===== src/rtl/seven_seg_pkg.sv =====
// seven_seg_pkg: segment codes, width helper and BCD decode
// shared by the BCD counter and its seven-segment decoder.
package seven_seg_pkg;

  // Active-low cathodes, bit 6 = g ... bit 0 = a.
  localparam logic [6:0] SEG_0     = 7'b1000000;
  localparam logic [6:0] SEG_1     = 7'b1111001;
  localparam logic [6:0] SEG_2     = 7'b0100100;
  localparam logic [6:0] SEG_3     = 7'b0110000;
  localparam logic [6:0] SEG_4     = 7'b0011001;
  localparam logic [6:0] SEG_5     = 7'b0010010;
  localparam logic [6:0] SEG_6     = 7'b0000010;
  localparam logic [6:0] SEG_7     = 7'b1111000;
  localparam logic [6:0] SEG_8     = 7'b0000000;
  localparam logic [6:0] SEG_9     = 7'b0010000;
  localparam logic [6:0] SEG_BLANK = 7'b1111111;

  localparam int TICK_DIV_DEF = 100_000_000;
  localparam int SCAN_DIV_DEF = 100_000;
  localparam int TICK_W_DEF   = $clog2(TICK_DIV_DEF);
  localparam int SCAN_W_DEF   = $clog2(SCAN_DIV_DEF);

  typedef enum logic {
    DIR_DN = 1'b0,
    DIR_UP = 1'b1
  } dir_e;

  // Counter width for a modulus n, never narrower than 1 bit.
  function automatic int cnt_w(input int n);
    return (n > 1) ? $clog2(n) : 1;
  endfunction

  function automatic logic [6:0] bcd_to_seg(
    input logic [3:0] nib
  );
    logic [6:0] s;
    unique case (nib)
      4'd0:    s = SEG_0;
      4'd1:    s = SEG_1;
      4'd2:    s = SEG_2;
      4'd3:    s = SEG_3;
      4'd4:    s = SEG_4;
      4'd5:    s = SEG_5;
      4'd6:    s = SEG_6;
      4'd7:    s = SEG_7;
      4'd8:    s = SEG_8;
      4'd9:    s = SEG_9;
      default: s = SEG_BLANK;
    endcase
    return s;
  endfunction

endpackage


===== src/rtl/seven_seg_decoder.sv =====
// seven_seg_decoder: combinational BCD nibble to cathode pattern.
// Ports: nib (BCD digit), blank (force dark) -> seg (active-low).
module seven_seg_decoder
  import seven_seg_pkg::*;
(
  input  logic [3:0] nib,
  input  logic       blank,
  output logic [6:0] seg
);

  always_comb begin
    seg = bcd_to_seg(nib);
    if (blank) seg = SEG_BLANK;
  end

endmodule


===== src/rtl/seven_seg_bcd_counter.sv =====
// seven_seg_bcd_counter: multi-digit BCD up/down counter with
// prescaled stepping, load, wrap pulse and multiplexed display.
// Ports: Clk, Clr_n (async low), En, Up, Load, LoadVal[4*DIGITS]
//        -> Seg[6:0] (active-low), An[DIGITS] (active-low), Wrap.
module seven_seg_bcd_counter
  import seven_seg_pkg::*;
#(
  parameter int TICK_DIV = 100_000_000,
  parameter int SCAN_DIV = 100_000,
  parameter int DIGITS   = 4,
  parameter bit BLANK_LZ = 1'b0
) (
  input  logic                Clk,
  input  logic                Clr_n,
  input  logic                En,
  input  logic                Up,
  input  logic                Load,
  input  logic [4*DIGITS-1:0] LoadVal,
  output logic [6:0]          Seg,
  output logic [DIGITS-1:0]   An,
  output logic                Wrap
);

  localparam int TW = cnt_w(TICK_DIV);
  localparam int SW = cnt_w(SCAN_DIV);
  localparam int IW = cnt_w(DIGITS);

  localparam logic [TW-1:0] TICK_LAST =
    TW'(TICK_DIV - 1);
  localparam logic [SW-1:0] SCAN_LAST =
    SW'(SCAN_DIV - 1);
  localparam logic [IW-1:0] IDX_LAST =
    IW'(DIGITS - 1);

  // Prescaler
  logic [TW-1:0] pre_q;
  logic          tick;

  assign tick = En && (pre_q == TICK_LAST);

  always_ff @(posedge Clk or negedge Clr_n) begin
    if (!Clr_n) begin
      pre_q <= '0;
    end else if (Load || tick) begin
      pre_q <= '0;
    end else if (En) begin
      pre_q <= pre_q + TW'(1);
    end
  end

  // Digit chain
  dir_e dir;
  assign dir = dir_e'(Up);

  logic [3:0]        dig [DIGITS];
  // step[i]: carry (up) or borrow (down) arriving at digit i.
  logic [DIGITS:0]   step;
  // lz[i]: digit i and every digit above it are zero.
  logic [DIGITS:0]   lz;
  logic [DIGITS-1:0] blank;

  assign step[0]    = tick;
  assign lz[DIGITS] = 1'b1;

  for (genvar i = 0; i < DIGITS; i++) begin : g_dig
    logic [3:0] q;
    logic [3:0] nxt;
    logic [3:0] ld_nib;
    logic       at_end;

    assign ld_nib = LoadVal[4*i +: 4];
    assign at_end = (dir == DIR_UP) ?
                    (q == 4'd9) : (q == 4'd0);
    assign step[i+1] = step[i] & at_end;

    always_comb begin
      nxt = q;
      if (step[i]) begin
        if (at_end) begin
          nxt = (dir == DIR_UP) ? 4'd0 : 4'd9;
        end else if (dir == DIR_UP) begin
          nxt = q + 4'd1;
        end else begin
          nxt = q - 4'd1;
        end
      end
    end

    always_ff @(posedge Clk or negedge Clr_n) begin
      if (!Clr_n) begin
        q <= '0;
      end else if (Load) begin
        // Non-BCD nibbles load as zero.
        q <= (ld_nib > 4'd9) ? 4'd0 : ld_nib;
      end else begin
        q <= nxt;
      end
    end

    assign dig[i]   = q;
    assign lz[i]    = lz[i+1] & (q == 4'd0);
    assign blank[i] = BLANK_LZ && (i > 0) && lz[i];
  end

  // A carry/borrow out of the top digit is a full-range wrap.
  always_ff @(posedge Clk or negedge Clr_n) begin
    if (!Clr_n) begin
      Wrap <= 1'b0;
    end else begin
      Wrap <= !Load && step[DIGITS];
    end
  end

  // Scan divider and digit index
  logic [SW-1:0] scn_q;
  logic [IW-1:0] idx_q;

  always_ff @(posedge Clk or negedge Clr_n) begin
    if (!Clr_n) begin
      scn_q <= '0;
      idx_q <= '0;
    end else if (scn_q == SCAN_LAST) begin
      scn_q <= '0;
      idx_q <= (idx_q == IDX_LAST) ?
               '0 : idx_q + IW'(1);
    end else begin
      scn_q <= scn_q + SW'(1);
    end
  end

  // Display
  logic [6:0] seg_d;

  seven_seg_decoder u_dec (
    .nib   (dig[idx_q]),
    .blank (blank[idx_q]),
    .seg   (seg_d)
  );

  always_ff @(posedge Clk or negedge Clr_n) begin
    if (!Clr_n) begin
      Seg <= SEG_BLANK;
      An  <= '1;
    end else begin
      Seg <= seg_d;
      An  <= ~(DIGITS'(1) << idx_q);
    end
  end

endmodule


===== config.mk =====
export PLATFORM = ihp-sg13g2
export DESIGN_NAME = seven_seg_bcd_counter
export DESIGN_NICKNAME = d
export VERILOG_FILES = /design/src/rtl/seven_seg_pkg.sv /design/src/rtl/seven_seg_decoder.sv /design/src/rtl/seven_seg_bcd_counter.sv
export SDC_FILE = /design/constraint.sdc
export NUM_CORES = 1
export LEC_CHECK = 0
export BUFFER_PORTS_ARGS = -buffer_cell sg13g2_buf_2
export CORE_MARGIN = 18
export CORE_UTILIZATION = 60
export DETAILED_ROUTE_END_ITERATION = 8
export PLACE_DENSITY = 0.82
export SLEW_MARGIN = 0
export SYNTH_ARGS = -nofsm -noshare
export SYNTH_HDL_FRONTEND = slang
export SYNTH_SLANG_ARGS = --single-unit

===== constraint.sdc =====
create_clock -name Clk -period 1.9 [get_ports Clk]
set_clock_uncertainty 0.15 [all_clocks]
set_input_delay 0.285 -clock Clk [delete_from_list [all_inputs] [get_ports Clk]]
set_output_delay 0.285 -clock Clk [all_outputs]
set_load 0.02 [all_outputs]

Word level (Yosys, flattened, before mapping)
Memory sizes are Yosys's and may differ from the RTL's. A register that Yosys moved wholly into a read port is not among the register bits.
Index checks and enable logic that the tools add are counted.
{"block": "op_classes", "addsub": 11, "order_cmp": 5, "n_eq_ne": 7, "n_shift": 1, "muxes": 32, "bitwise": 6, "reduce_logical": 14}
{"operator": "$mux W4", "n": 23}
{"operator": "$mux W27", "n": 2}
{"operator": "$add A27 B1 Y27 const B", "n": 1}
{"operator": "$eq A27 B27 Y1 const B", "n": 1}
{"operator": "$add A17 B1 Y17 const B", "n": 1}
{"operator": "$eq A17 B17 Y1 const B", "n": 1}
{"operator": "$mux W17", "n": 1}
{"operator": "$add A4 B1 Y4 const B", "n": 4}
{"operator": "$eq A4 B4 Y1 const B", "n": 4}
{"operator": "$gt A4 B4 Y1 const B", "n": 4}
{"operator": "$logic_not A4 Y1", "n": 4}
{"operator": "$sub A4 B1 Y4 const B", "n": 4}
{"operator": "$reduce_bool A2 Y1", "n": 5}
{"operator": "$bmux W4 S2", "n": 1}
{"operator": "$and A1 B1 Y1", "n": 4}
{"operator": "$mux W1", "n": 4}
{"operator": "$not A4 Y4", "n": 1}
{"operator": "$shl A1 B2 Y4 const A", "n": 1}
{"operator": "$ge A3 B3 Y1 const B", "n": 1}
{"operator": "$not A2 Y3", "n": 1}
{"operator": "$add A2 B1 Y2 const B", "n": 1}
{"operator": "$eq A2 B2 Y1 const B", "n": 1}
{"operator": "$logic_and A1 B1 Y1", "n": 2}
{"operator": "$logic_not A1 Y1", "n": 2}
{"operator": "2 further kinds", "n": 2}
{"block": "totals", "register_bits": 67, "rom_bits": 112, "in_bits": 21, "out_inout_bits": 12, "elab_cells": 86, "n_memories": 1}
{"name": "(no name shown)", "depth": 16, "width": 7, "read_ports": 1, "rd_clocked_by_memory_dff": 1, "wr": 0, "line": "seven_seg_pkg.sv:37", "text": "unique case (nib)"}

Logic depth before layout (Yosys ltp)
Gate-level depths: netlist (run 1).
{"block": "logic_depth", "ltp_word": 7, "depth_mapped": 9, "ltp_nobuf": 6}

Cells and area by module
A second synthesis (run 1) with hierarchy kept.
{"block": "hier_totals", "hier_cells": 541, "hier_area_um2": 8387.9}
{"module": "seven_seg_bcd_counter", "n_inst": 1, "cells_each": 508, "area_per_inst_um2": 8026.8, "seq_area_each_um2": 3625.2}
{"module": "seven_seg_decoder", "n_inst": 1, "cells_each": 33, "area_per_inst_um2": 361.1, "seq_area_each_um2": 0.0}

Worst setup path after synthesis (run 1)
No wires, ideal clock.
{"block": "synth_timing", "kind": "input-to-reg", "from": "input port En", "to": "register g_dig[3].q[3]", "setup_ns": 0.128, "arrival_time_ns": 1.362, "required_time_ns": 1.622, "path_slack_ns": 0.260, "stages": 8, "path_buffers": 2, "path_cell_list": "and3_1 > buf_8 > nand3_1 > nor4_2 > and2_1 > buf_8 > mux2_1 > o21ai_1"}
{"block": "synth_between", "elab_chain_cells": 5}
{"item": "start, declared", "line": "seven_seg_bcd_counter.sv:15", "text": "input logic En,"}
{"item": "$logic_and A1 B1 Y1", "line": "seven_seg_bcd_counter.sv:39", "text": "assign tick = En && (pre_q == TICK_LAST);"}
{"item": "$and A1 B1 Y1 (3 in series)", "line": "seven_seg_bcd_counter.sv:74", "text": "assign step[i+1] = step[i] & at_end;"}
{"item": "$reduce_bool A2 Y1 (no line)"}
{"item": "end signal, assigned", "line": "seven_seg_bcd_counter.sv:94", "text": "q <= (ld_nib > 4'd9) ? 4'd0 : ld_nib;"}
{"item": "end signal, assigned", "line": "seven_seg_bcd_counter.sv:96", "text": "q <= nxt;"}
{"item": "end, declared", "line": "seven_seg_bcd_counter.sv:66", "text": "logic [3:0] q;"}
No other way between the ends.
A chain may end at the register's enable or synchronous reset.

Worst setup path in the final report (run 1)
{"block": "layout_timing", "from": "register pre_q[0]", "to": "register g_dig[1].q[2]"}
{"block": "layout_between", "elab_chain_cells": 4}
{"item": "start, declared", "line": "seven_seg_bcd_counter.sv:36", "text": "logic [TW-1:0] pre_q;"}
{"item": "start signal, assigned", "line": "seven_seg_bcd_counter.sv:47", "text": "pre_q <= pre_q + TW'(1);"}
{"item": "$eq A27 B27 Y1", "line": "seven_seg_bcd_counter.sv:39"}
{"item": "$logic_and A1 B1 Y1", "line": "seven_seg_bcd_counter.sv:39"}
{"item": "$and A1 B1 Y1", "line": "seven_seg_bcd_counter.sv:74"}
{"item": "$reduce_bool A2 Y1 (no line)"}
{"item": "end signal, assigned", "line": "seven_seg_bcd_counter.sv:94"}
{"item": "end signal, assigned", "line": "seven_seg_bcd_counter.sv:96"}
{"item": "end, declared", "line": "seven_seg_bcd_counter.sv:66"}
No other way between the ends.

==> metrics.log, run 1 <==
[metrics] main flop type after synthesis: sg13g2_dfrbpq_1
[metrics] critical path required time: 1.97 ns
[metrics] measured slew at the worst slew-check pin: 0.2983 ns
[metrics] Post-Synthesis Net Count: 506
[metrics] clock slew at reported path FFs: 0.03 ns
[metrics] number of filler instances in the final layout: 586
[metrics] initial detailed-routing violation count: 256
[metrics] post-synthesis instance total: 485
[metrics] Initial Utilization: 0.6103
[metrics] FF/Latch Area: 0.003625 mm2
[metrics] cell at the slowest stage of the critical path: sg13g2_dlygate4sd3_1
[metrics] crit-path leading delay family: simple AND/OR/NAND/NOR gates
[metrics] worst slew slack as a fraction of its limit: 0.8810
[metrics] largest stage delay on the critical path: 0.38 ns
[metrics] biggest area consumer among synthesized cells: sg13g2_dfrbpq_1
[metrics] depth of the worst register-to-register path: 8
[metrics] Max clock buf depth: 2
[metrics] number of inserted diodes: 0
[metrics] final setup violating endpoints: 0
[metrics] antenna violations before repair: 0
[metrics] Die Span X: 151.0 um
[metrics] Inserted Clock Buffers: 17
[metrics] remaining number of nets flagged by the antenna check after routing: 0
[metrics] Power Dens Cells: 397.6 mW/mm2
[metrics] total global routing overflow: 0
[metrics] Row Count: 30
[metrics] endpoint arrival time on the critical path: 1.89 ns
[metrics] Achievable Freq: 0.5495 GHz
[metrics] Critical Path, Cell by Cell: and3_1 > nand3_1 > nor4_2 > buf_2 > nand3_1 > o21ai_1 > o21ai_1 > dlygate4sd3_1
[metrics] worst slack after detailed placement: 0.1987 ns
[metrics] routability congestion estimate from global placement: 0.4941
[metrics] leading post-synthesis cells by cell area: sg13g2_dfrbpq_1 46%, sg13g2_xnor2_1 5.9%, sg13g2_nor2_1 5.7%
[metrics] GR Util All Layers: 0.07889
[metrics] worst hold slack across all endpoints: 0.02136 ns
[metrics] Cells after DPL: 527
[metrics] TritonCTS Sinks: 74
[metrics] #FFs+latches synth: 74
[metrics] # DRC: 0
[metrics] worst-path fanout max: 8
[metrics] Critical Path Stages: 8
[metrics] peak ir drop on the vdd network: 5.790 mV
[metrics] Die Y: 151.0 um
[metrics] area share of the largest cell type after synthesis: 0.4566
[metrics] commonest cells in the synthesized netlist: 74 x sg13g2_dfrbpq_1, 62 x sg13g2_nor2_1, 32 x sg13g2_xnor2_1
[metrics] Post-Route WL: 12,460 um
[metrics] Overall Power: 3.534 mW
[metrics] Core ar.: 0.01301 mm2
[metrics] post-route worst setup slack: 0.08015 ns
[metrics] insertion delay to the later sink of the worst-skew pair: 0.33 ns
[metrics] leakage power total: 314.1 nW
[metrics] Max Transition Viols Final: 0
[metrics] clock root cell: sg13g2_buf_4
[metrics] htree depth: 4
[metrics] final instance count without filler cells: 568
[metrics] Mapped Avg Cell Area: 16.37 um2
[metrics] number of primary I/O pins: 33
[metrics] worst hold path cell count: 4
[metrics] sequential share of the synthesized area: 0.4566
[metrics] DR WL/cell: 21.93 um
[metrics] dpl hpwl: 9327 um
[metrics] kind of critical path: reg -> reg
[metrics] kind of end point of the critical path: flop
[metrics] number of maximum-capacitance violations: 0
[metrics] run status: finished with violations
[metrics] number of distinct library cells after synthesis: 33
[metrics] library cell with the highest instance count after synthesis: sg13g2_dfrbpq_1
[metrics] area of the mapped netlist: 0.007940 mm2
[metrics] nets@finish: 585
[metrics] post-DR vias/cell: 6.143
[metrics] Port Buf Inserts: 32
[metrics] wire length of the first global-routing pass: 20,550 um
[metrics] failing checks: max-fanout violations
[metrics] kind of start point of the critical path: flop
[metrics] via count: 3,489
[metrics] area occupied by multi-input gates: 0.003772 mm2
[metrics] placement-stage cell area: 0.008178 mm2
[metrics] tapcell count: 0
[metrics] post-route cell area: 0.008889 mm2
[metrics] pin count of the biggest net entering global routing: 17
[metrics] fin crit share: 0.9578
[metrics] pins over their fanout limit: 1
[metrics] die footprint: 0.02281 mm2
[metrics] path type of the worst min-delay path: in -> reg
[metrics] fraction of layout cells with a size suffix above 1: 0.1039
[metrics] count of final hold-check violations: 0
[metrics] first-pass detailed-route iteration total: 4
[metrics] area overhead of the layout relative to synthesis: 11.95%
[metrics] vias in the first global route: 3,434
[metrics] number of buffers and inverters on the critical path: 2
[metrics] clock tree from TritonCTS: done
[metrics] min cycle time layout: 1.820 ns
[metrics] Yosys warning total: 1
[placed cells by master (no fill, tap or decap), drive strengths merged, types with 3 or more instances in the layout]
cell	count
a22oi	7
nor2b	13
nor3	12
or2	3
a21oi	17
and4	8
o21ai	29
nand4	14
dlygate4sd3	17
nand2b	9
mux4	4
buf	97
and2	15
nor2	62
dfrbpq	74
nand3b	5
and3	8
nand3	27
nand2	28
xnor2	32
a221oi	5
xor2	26
inv	31
mux2	11
nor4	10
[power by group]
part	internal (mW)	switching, mW	total [mW]
combinational	0.142	0.171	0.313
sequential	2.15	0.0263	2.17
clock	0.643	0.403	1.05
total	2.93	0.601	3.53
[cell families (layout without fill, tap and decap cells)]
family                    after synthesis  in the layout  share of synthesized area
buffers and inverters                  62            145                    0.06833
AOI/OAI and AO/OA                      60             60                    0.07447
xor gates and xnor gates               58             58                     0.1060
DFF                                    74             74                     0.4566
and+or+nand+nor                       216            216                     0.2502
muxes                                  15             15                    0.04433
[stage by stage]
stage,utilization,setup TNS [ns]
2_1_floorplan,-,0
3_3_place_gp,0.6286,0
5_1_grt,0.6833,-0.009148
4_1_cts,0.6813,0
6_report,0.6833,0
3_5_place_dp,0.6286,0
[routing by layer]
| metal | wire (um) | track usage | vias up | part of all wire |
|---|---|---|---|---|
| Metal1 | - | - | 1865 | - |
| Metal2 | 6863 | 0.2068 | 1536 | 0.55 |
| Metal3 | 5218 | 0.1189 | 86 | 0.42 |
| Metal4 | 360 | 0 | 2 | 0.029 |
| Metal5 | 16 | 0 | - | 0.0013 |
[sequential cells by signal, summed over array words and instances, names as in the netlist]
| signal | count |
|---|---|
| An | 4 |
| Seg | 7 |
| Wrap | 1 |
| g_dig.q | 16 |
| idx_q | 2 |
| pre_q | 27 |
| scn_q | 17 |
[worst paths after layout]
path	to	slack [ns]	from
min in group asynchronous	pre_q[21]	0.04	Clr_n
max in group asynchronous	scn_q[11]	1.10	Clr_n
worst max-delay path	g_dig[1].q[2]	0.08	pre_q[0]
worst min-delay path	g_dig[2].q[3]	0.02	LoadVal[9]
worst max register to register	g_dig[1].q[2]	0.08	pre_q[0]
worst min register to register	scn_q[3]	0.13	scn_q[3]
[worst register-to-register path, delay by kind of cell, from the launching register on]
| kind | cells | stage delay, ns |
|---|---|---|
| flops | 1 | 0.21 |
| compound gates | 2 | 0.13 |
| simple gates | 4 | 0.67 |
| buf+inv | 2 | 0.55 |
[cell type report]
type                            instances  share of cell area
Clock buffer                           17             0.04409
Clock inverter                          6            0.003674
Inverter                               25             0.01531
Multi-Input combinational cell        349              0.4244
Sequential cell                        74              0.4078
Timing Repair Buffer                   97              0.1047
[repair_timing]
| item | 4_1_cts | 5_1_grt |
|---|---|---|
| endpoints found under the setup margin | 0 | 1 |
| hold endpoints to repair | 14 | 1 |
| hold buffers | 16 | 1 |
| setup buffers | 0 | 1 |
| gates resized for setup | 0 | 1 |
No activity file was read; power rests on OpenSTA's default activity.
==> inputs of run 2 (changes only) <==
--- a/config.mk
+++ b/config.mk
@@ -7,9 +7,9 @@
 export LEC_CHECK = 0
 export BUFFER_PORTS_ARGS = -buffer_cell sg13g2_buf_2
 export CORE_MARGIN = 18
-export CORE_UTILIZATION = 60
+export CORE_UTILIZATION = 55
 export DETAILED_ROUTE_END_ITERATION = 8
-export PLACE_DENSITY = 0.82
+export PLACE_DENSITY = 0.76
 export SLEW_MARGIN = 0
 export SYNTH_ARGS = -nofsm -noshare
 export SYNTH_HDL_FRONTEND = slang
==> metrics.log, run 2 (synthesized netlist as in run 1, its figures left out) <==
[metrics] total global routing overflow: 0 (unchanged)
[metrics] htree depth: 4 (unchanged)
[metrics] Inserted Clock Buffers: 17 (unchanged)
[metrics] unrepaired setup endpoints after global routing: no
[metrics] dpl hpwl: 9274 um (was 9327 um)
[metrics] pin count of the biggest net entering global routing: 17 (unchanged)
[metrics] TritonCTS Sinks: 74 (unchanged)
[metrics] placement-stage cell area: 0.008170 mm2 (was 0.008178 mm2)
[metrics] routability congestion estimate from global placement: 0.4984 (was 0.4941)
[metrics] leakage power total: 372.4 nW (was 314.1 nW)
[metrics] remaining number of nets flagged by the antenna check after routing: 0 (unchanged)
[metrics] worst slack after detailed placement: 0.2147 ns (was 0.1987 ns)
[metrics] worst hold slack across all endpoints: 0.01720 ns (was 0.02136 ns)
[metrics] count of final hold-check violations: 0 (unchanged)
[metrics] Cells after DPL: 526 (was 527)
[metrics] final instance count without filler cells: 564 (was 568)
[metrics] GR Util All Layers: 0.07552 (was 0.07889)
[metrics] run status: finished with violations (unchanged)
[metrics] antenna violations before repair: 0 (unchanged)
[metrics] measured slew at the worst slew-check pin: 0.2732 ns (was 0.2983 ns)
[metrics] DR WL/cell: 22.05 um (was 21.93 um)
[metrics] Port Buf Inserts: 32 (unchanged)
[metrics] # DRC: 0 (unchanged)
[metrics] clock root cell: sg13g2_buf_4 (unchanged)
[metrics] area overhead of the layout relative to synthesis: 11.33% (was 11.95%)
[metrics] Post-CTS Setup Inserts: 0 (unchanged)
[metrics] number of cells upsized or downsized after cts: 0 (unchanged)
[metrics] post-DR vias/cell: 6.206 (was 6.143)
[metrics] number of inserted diodes: 0 (unchanged)
[metrics] initial detailed-routing violation count: 184 (was 256)
[metrics] kind of start point of the critical path: flop (unchanged)
[metrics] max FFs per register: 27 (unchanged)
[metrics] min cycle time layout: 1.665 ns (was 1.820 ns)
[metrics] Achievable Freq: 0.6006 GHz (was 0.5495 GHz)
[metrics] worst slew slack as a fraction of its limit: 0.8911 (was 0.8810)
[metrics] kind of critical path: reg -> reg (unchanged)
[metrics] Power Dens Cells: 399.3 mW/mm2 (was 397.6 mW/mm2)
[metrics] clock tree from TritonCTS: done (unchanged)
[metrics] pins over their fanout limit: 1 (unchanged)
[metrics] post-route worst setup slack: 0.2351 ns (was 0.08015 ns)
[metrics] R2R Setup Slk: 0.24 ns (was 0.08 ns)
[metrics] post-route cell area: 0.008840 mm2 (was 0.008889 mm2)
[metrics] insertion delay to the later sink of the worst-skew pair: 0.33 ns (about the same)
[metrics] wire length of the first global-routing pass: 21,130 um (was 20,550 um)
[metrics] aggregate negative setup slack: 0 ns (unchanged)
[metrics] fraction of layout cells with a size suffix above 1: 0.1028 (was 0.1039)
[metrics] commonest non-fill, non-tap cells in the layout: 74 x sg13g2_dfrbpq_1, 62 x sg13g2_nor2_1, 42 x sg13g2_buf_1 (was 74 x sg13g2_dfrbpq_1, 62 x sg13g2_nor2_1, 43 x sg13g2_buf_1)
[metrics] vias in the first global route: 3,509 (was 3,434)
[metrics] Die Y: 156.2 um (was 151.0 um)
[metrics] Max Transition Viols Final: 0 (unchanged)
[metrics] number of primary I/O pins: 33 (unchanged)
[metrics] Initial Utilization: 0.5669 (was 0.6103)
[metrics] Max clock buf depth: 2 (unchanged)
[metrics] nets@finish: 581 (was 585)
[metrics] via count: 3,500 (was 3,489)
[metrics] Core ar.: 0.01401 mm2 (was 0.01301 mm2)
[metrics] worst-path fanout max: 5 (was 8)
[metrics] clock slew at reported path FFs: 0.03 ns (about the same)
[metrics] Row Count: 31 (was 30)
[metrics] path type of the worst min-delay path: in -> reg (unchanged)
[metrics] number of maximum-capacitance violations: 0 (unchanged)
[metrics] Post-Route WL: 12,440 um (was 12,460 um)
[metrics] die footprint: 0.02438 mm2 (was 0.02281 mm2)
[metrics] most frequent standard cell in the layout excluding fill and tap cells: sg13g2_dfrbpq_1 (unchanged)
[metrics] failing checks: max-fanout violations (unchanged)
[metrics] critical path required time: 1.97 ns (about the same)
[metrics] first-pass detailed-route iteration total: 4 (unchanged)
[metrics] peak ir drop on the vdd network: 6.145 mV (was 5.790 mV)
[metrics] Reg with most FFs: pre_q (unchanged)
[metrics] final setup violating endpoints: 0 (unchanged)
[metrics] kind of end point of the critical path: flop (unchanged)
[metrics] fin crit share: 0.8763 (was 0.9578)
[metrics] biggest regs: pre_q: 27 flops, scn_q: 17 flops, g_dig.q: 16 flops (unchanged)
[metrics] Die Span X: 156.2 um (was 151.0 um)
[metrics] endpoint arrival time on the critical path: 1.73 ns (was 1.89 ns)
[metrics] tapcell count: 0 (unchanged)
run 2: cell types whose count changed in the layout (fill, tap and decap cells not counted):
cell                  before  now
sg13g2_dlygate4sd3_1      17   15
sg13g2_buf_1              43   42
sg13g2_buf_2              36   35
run 2: final timing paths:
| kind | endpoint | startpoint | cells after the start |
|---|---|---|---|
| min | pre_q[0] | En | 3 |
| max | scn_q[16] | scn_q[0] | 6 |
| min in group asynchronous | pre_q[12] | Clr_n | 1 |
| min reg2reg | scn_q[3] | scn_q[3] | 1 |
| max reg2reg | scn_q[16] | scn_q[0] | 6 |
| max in group asynchronous | g_dig[3].q[0] | Clr_n | 3 |
run 2: power by group:
part | internal [mW] | total, mW | switching, mW
Sequential | 2.15 | 2.17 | 0.0261
Combinational | 0.139 | 0.308 | 0.170
Clock | 0.643 | 1.05 | 0.405
run 2: area by class of cell:
class | count | area [um2]
timing repair buffer | 93 | 881.8
multi-input combinational | 349 | 3772
clock inverter | 6 | 32.66
clock buffer | 17 | 391.9
sequential | 74 | 3625
inverter | 25 | 136.1
fill | 695 | 5166
run 2: routing by layer:
layer	wire length, um	vias to the layer above	track usage	share of wire
Metal5	0	-	0	0
Metal3	5391	84	0.1178	0.43
Metal1	-	1866	-	-
Metal2	6638	1550	0.1927	0.53
Metal4	407	0	0	0.033
run 2: through the flow:
step | power [mW] | utilization
after global placement | 2.475 | 0.5834
final | 3.530 | 0.6312
after CTS | 3.556 | 0.6312
after global routing | 3.654 | 0.6312
after detailed placement | 2.483 | 0.5834
after floorplan | 2.393 | -
run 2: worst max-delay path, cell delays in order, from the launching register on:
cell and delay (ns):
sg13g2_dfrbpq_1 0.23, sg13g2_and4_1 0.20, sg13g2_nand4_1 0.26, sg13g2_nor3_2 0.21, sg13g2_nand4_1 0.22, sg13g2_nor2_1 0.11, sg13g2_mux2_1 0.17
run 2: repair_timing:
item                                   in CTS  in global routing
endpoints found under the hold margin      13                  0
hold buffers                               15                  0
setup endpoints to repair                   0                  0
==> inputs of run 3 (changes only) <==
--- a/config.mk
+++ b/config.mk
@@ -9,6 +9,7 @@
 export CORE_MARGIN = 18
 export CORE_UTILIZATION = 55
 export DETAILED_ROUTE_END_ITERATION = 8
+export HOLD_SLACK_MARGIN = 0.12
 export PLACE_DENSITY = 0.76
 export SLEW_MARGIN = 0
 export SYNTH_ARGS = -nofsm -noshare
==> metrics.log, run 3 (synthesized netlist as in run 1, its figures left out) <==
[metrics] Die Span X: 156.2 um (unchanged)
[metrics] worst hold slack across all endpoints: 0.1301 ns (was 0.01720 ns)
[metrics] depth of the worst register-to-register path: 6 (unchanged)
[metrics] worst slew slack as a fraction of its limit: 0.8915 (was 0.8911)
[metrics] worst slack after detailed placement: 0.2147 ns (unchanged)
[metrics] insertion delay to the later sink of the worst-skew pair: 0.33 ns (about the same)
[metrics] vias in the first global route: 3,574 (was 3,509)
[metrics] max FFs per register: 27 (unchanged)
[metrics] initial detailed-routing violation count: 224 (was 184)
[metrics] area occupied by multi-input gates: 0.003772 mm2 (unchanged)
[metrics] dpl hpwl: 9274 um (unchanged)
[metrics] unrepaired setup endpoints after global routing: no (unchanged)
[metrics] worst-path fanout max: 6 (was 5)
[metrics] critical path required time: 1.97 ns (about the same)
[metrics] routability congestion estimate from global placement: 0.4984 (unchanged)
[metrics] Post-Route WL: 12,810 um (was 12,440 um)
[metrics] GR Util All Layers: 0.07771 (was 0.07552)
[metrics] Die Y: 156.2 um (unchanged)
[metrics] critical register-to-register path startpoint: scn_q[0] (unchanged)
[metrics] Max Transition Viols Final: 0 (unchanged)
[metrics] htree depth: 4 (unchanged)
[metrics] antenna violations before repair: 0 (unchanged)
[metrics] Power Dens Cells: 392.0 mW/mm2 (was 399.3 mW/mm2)
[metrics] most frequent standard cell in the layout excluding fill and tap cells: sg13g2_dfrbpq_1 (unchanged)
[metrics] die footprint: 0.02438 mm2 (unchanged)
[metrics] DR WL/cell: 22.20 um (was 22.05 um)
[metrics] min cycle time layout: 1.724 ns (was 1.665 ns)
[metrics] final setup violating endpoints: 0 (unchanged)
[metrics] worst hold path cell count: 1 (was 3)
[metrics] number of primary I/O pins: 33 (unchanged)
[metrics] path type of the worst min-delay path: reg -> reg (was in -> reg)
[metrics] reg-to-reg endpoint: scn_q[16] (unchanged)
[metrics] leakage power total: 364.9 nW (was 372.4 nW)
[metrics] run status: finished with violations (unchanged)
[metrics] Row Count: 31 (unchanged)
[metrics] measured slew at the worst slew-check pin: 0.2721 ns (was 0.2732 ns)
[metrics] remaining number of nets flagged by the antenna check after routing: 0 (unchanged)
[metrics] number of inserted diodes: 0 (unchanged)
[metrics] count of final hold-check violations: 0 (unchanged)
[metrics] R2R Setup Slk: 0.24 ns (about the same)
[metrics] Critical Path, Cell by Cell: dlygate4sd3_1 > buf_2 > and3_1 > and2_1 > nand4_1 > nand2b_1 > mux2_1 > mux2_1 (was and4_1 > nand4_1 > nor3_2 > nand4_1 > nor2_1 > mux2_1)
[metrics] Core ar.: 0.01401 mm2 (unchanged)
[metrics] # DRC: 0 (unchanged)
[metrics] via count: 3,572 (was 3,500)
[metrics] fin crit share: 0.9075 (was 0.8763)
[metrics] Max clock buf depth: 2 (unchanged)
[metrics] kind of critical path: in -> reg (was reg -> reg)
[metrics] HP Start: scn_q[3] (was En)
[metrics] most repeated library cell on the critical path: sg13g2_mux2_1 (was sg13g2_nand4_1)
[metrics] number of filler instances in the final layout: 675 (was 695)
[metrics] commonest non-fill, non-tap cells in the layout: 74 x sg13g2_dfrbpq_1, 62 x sg13g2_nor2_1, 42 x sg13g2_buf_1 (unchanged)
[metrics] pin count of the biggest net entering global routing: 17 (unchanged)
[metrics] post-route worst setup slack: 0.1758 ns (was 0.2351 ns)
[metrics] tapcell count: 0 (unchanged)
[metrics] Port Buf Inserts: 32 (unchanged)
[metrics] Initial Utilization: 0.5669 (unchanged)
[metrics] first-pass detailed-route iteration total: 4 (unchanged)
[metrics] area overhead of the layout relative to synthesis: 14.01% (was 11.33%)
[metrics] post-DR vias/cell: 6.191 (was 6.206)
[metrics] endpoint arrival time on the critical path: 1.79 ns (was 1.73 ns)
[metrics] peak ir drop on the vdd network: 6.173 mV (was 6.145 mV)
[metrics] biggest regs: pre_q: 27 flops, scn_q: 17 flops, g_dig.q: 16 flops (unchanged)
[metrics] clock tree from TritonCTS: done (unchanged)
[metrics] FF/Latch Area: 0.003625 mm2 (unchanged)
[metrics] pins over their fanout limit: 1 (unchanged)
[metrics] Post-CTS Setup Inserts: 0 (unchanged)
[metrics] Reg with most FFs: pre_q (unchanged)
[metrics] kind of start point of the critical path: input pin (was flop)
[metrics] failing checks: max-fanout violations (unchanged)
[metrics] cell at the slowest stage of the critical path: sg13g2_dlygate4sd3_1 (was sg13g2_nand4_1)
[metrics] Overall Power: 3.549 mW (was 3.530 mW)
[metrics] nets@finish: 594 (was 581)
[metrics] aggregate negative setup slack: 0 ns (unchanged)
[metrics] Achievable Freq: 0.5800 GHz (was 0.6006 GHz)
[metrics] Inserted Clock Buffers: 17 (unchanged)
[metrics] fraction of layout cells with a size suffix above 1: 0.1005 (was 0.1028)
[metrics] clock slew at reported path FFs: 0.03 ns (about the same)
[metrics] largest stage delay on the critical path: 0.34 ns (was 0.26 ns)
[metrics] total global routing overflow: 0 (unchanged)
[metrics] wire length of the first global-routing pass: 21,690 um (was 21,130 um)
[metrics] hold worst-path end: scn_q[3] (was pre_q[0])
[metrics] clock root cell: sg13g2_buf_4 (unchanged)
[metrics] number of maximum-capacitance violations: 0 (unchanged)
[metrics] TritonCTS Sinks: 74 (unchanged)
[metrics] kind of end point of the critical path: flop (unchanged)
[run 3: layout make-up]
type,count,area share
multi-input cells,349,0.4167
flip-flops and latches,74,0.4005
repair buffers,106,0.1209
clock buffers,17,0.04330
inverters,25,0.01503
clock inverters,6,0.003608
[run 3: timing repair]
item                      CTS  global route
hold buffers               28             0
gates resized for setup     0             0
hold endpoints to repair   24             0
[run 3: critical path: cells and delay by family]
family / cells / cell delay, ns
buf+inv: 2 / 0.44
simple gates: 4 / 0.80
mux: 2 / 0.27
[run 3: stage by stage]
step / util / std cells / area, um2
after floorplan: - / 485 / 7940
after global placement: 0.5834 / 526 / 8170
after detailed placement: 0.5834 / 526 / 8170
after CTS: 0.6463 / 577 / 9052
after global routing: 0.6463 / 577 / 9052
final: 0.6463 / 577 / 9052
[run 3: per-layer routing]
metal,routed length [um],global-route usage
Metal5,38,0
Metal3,5410,0.1168
Metal4,350,0
Metal2,7012,0.2040
[run 3: how the worst max path moves through the flow]
stage	start	cells after the start	end
after floorplan	En	8	g_dig[3].q[3]
after detailed placement	En	7	g_dig[2].q[1]
after global placement	En	7	g_dig[2].q[1]
after CTS	En	8	g_dig[2].q[1]
final	En	8	g_dig[2].q[1]
after global routing	En	9	g_dig[1].q[1]
[run 3: power by group]
group	switching [mW]	internal (mW)	total (mW)
logic	0.174	0.151	0.325
registers	0.0265	2.15	2.17
clock network	0.406	0.643	1.05
total	0.606	2.94	3.55
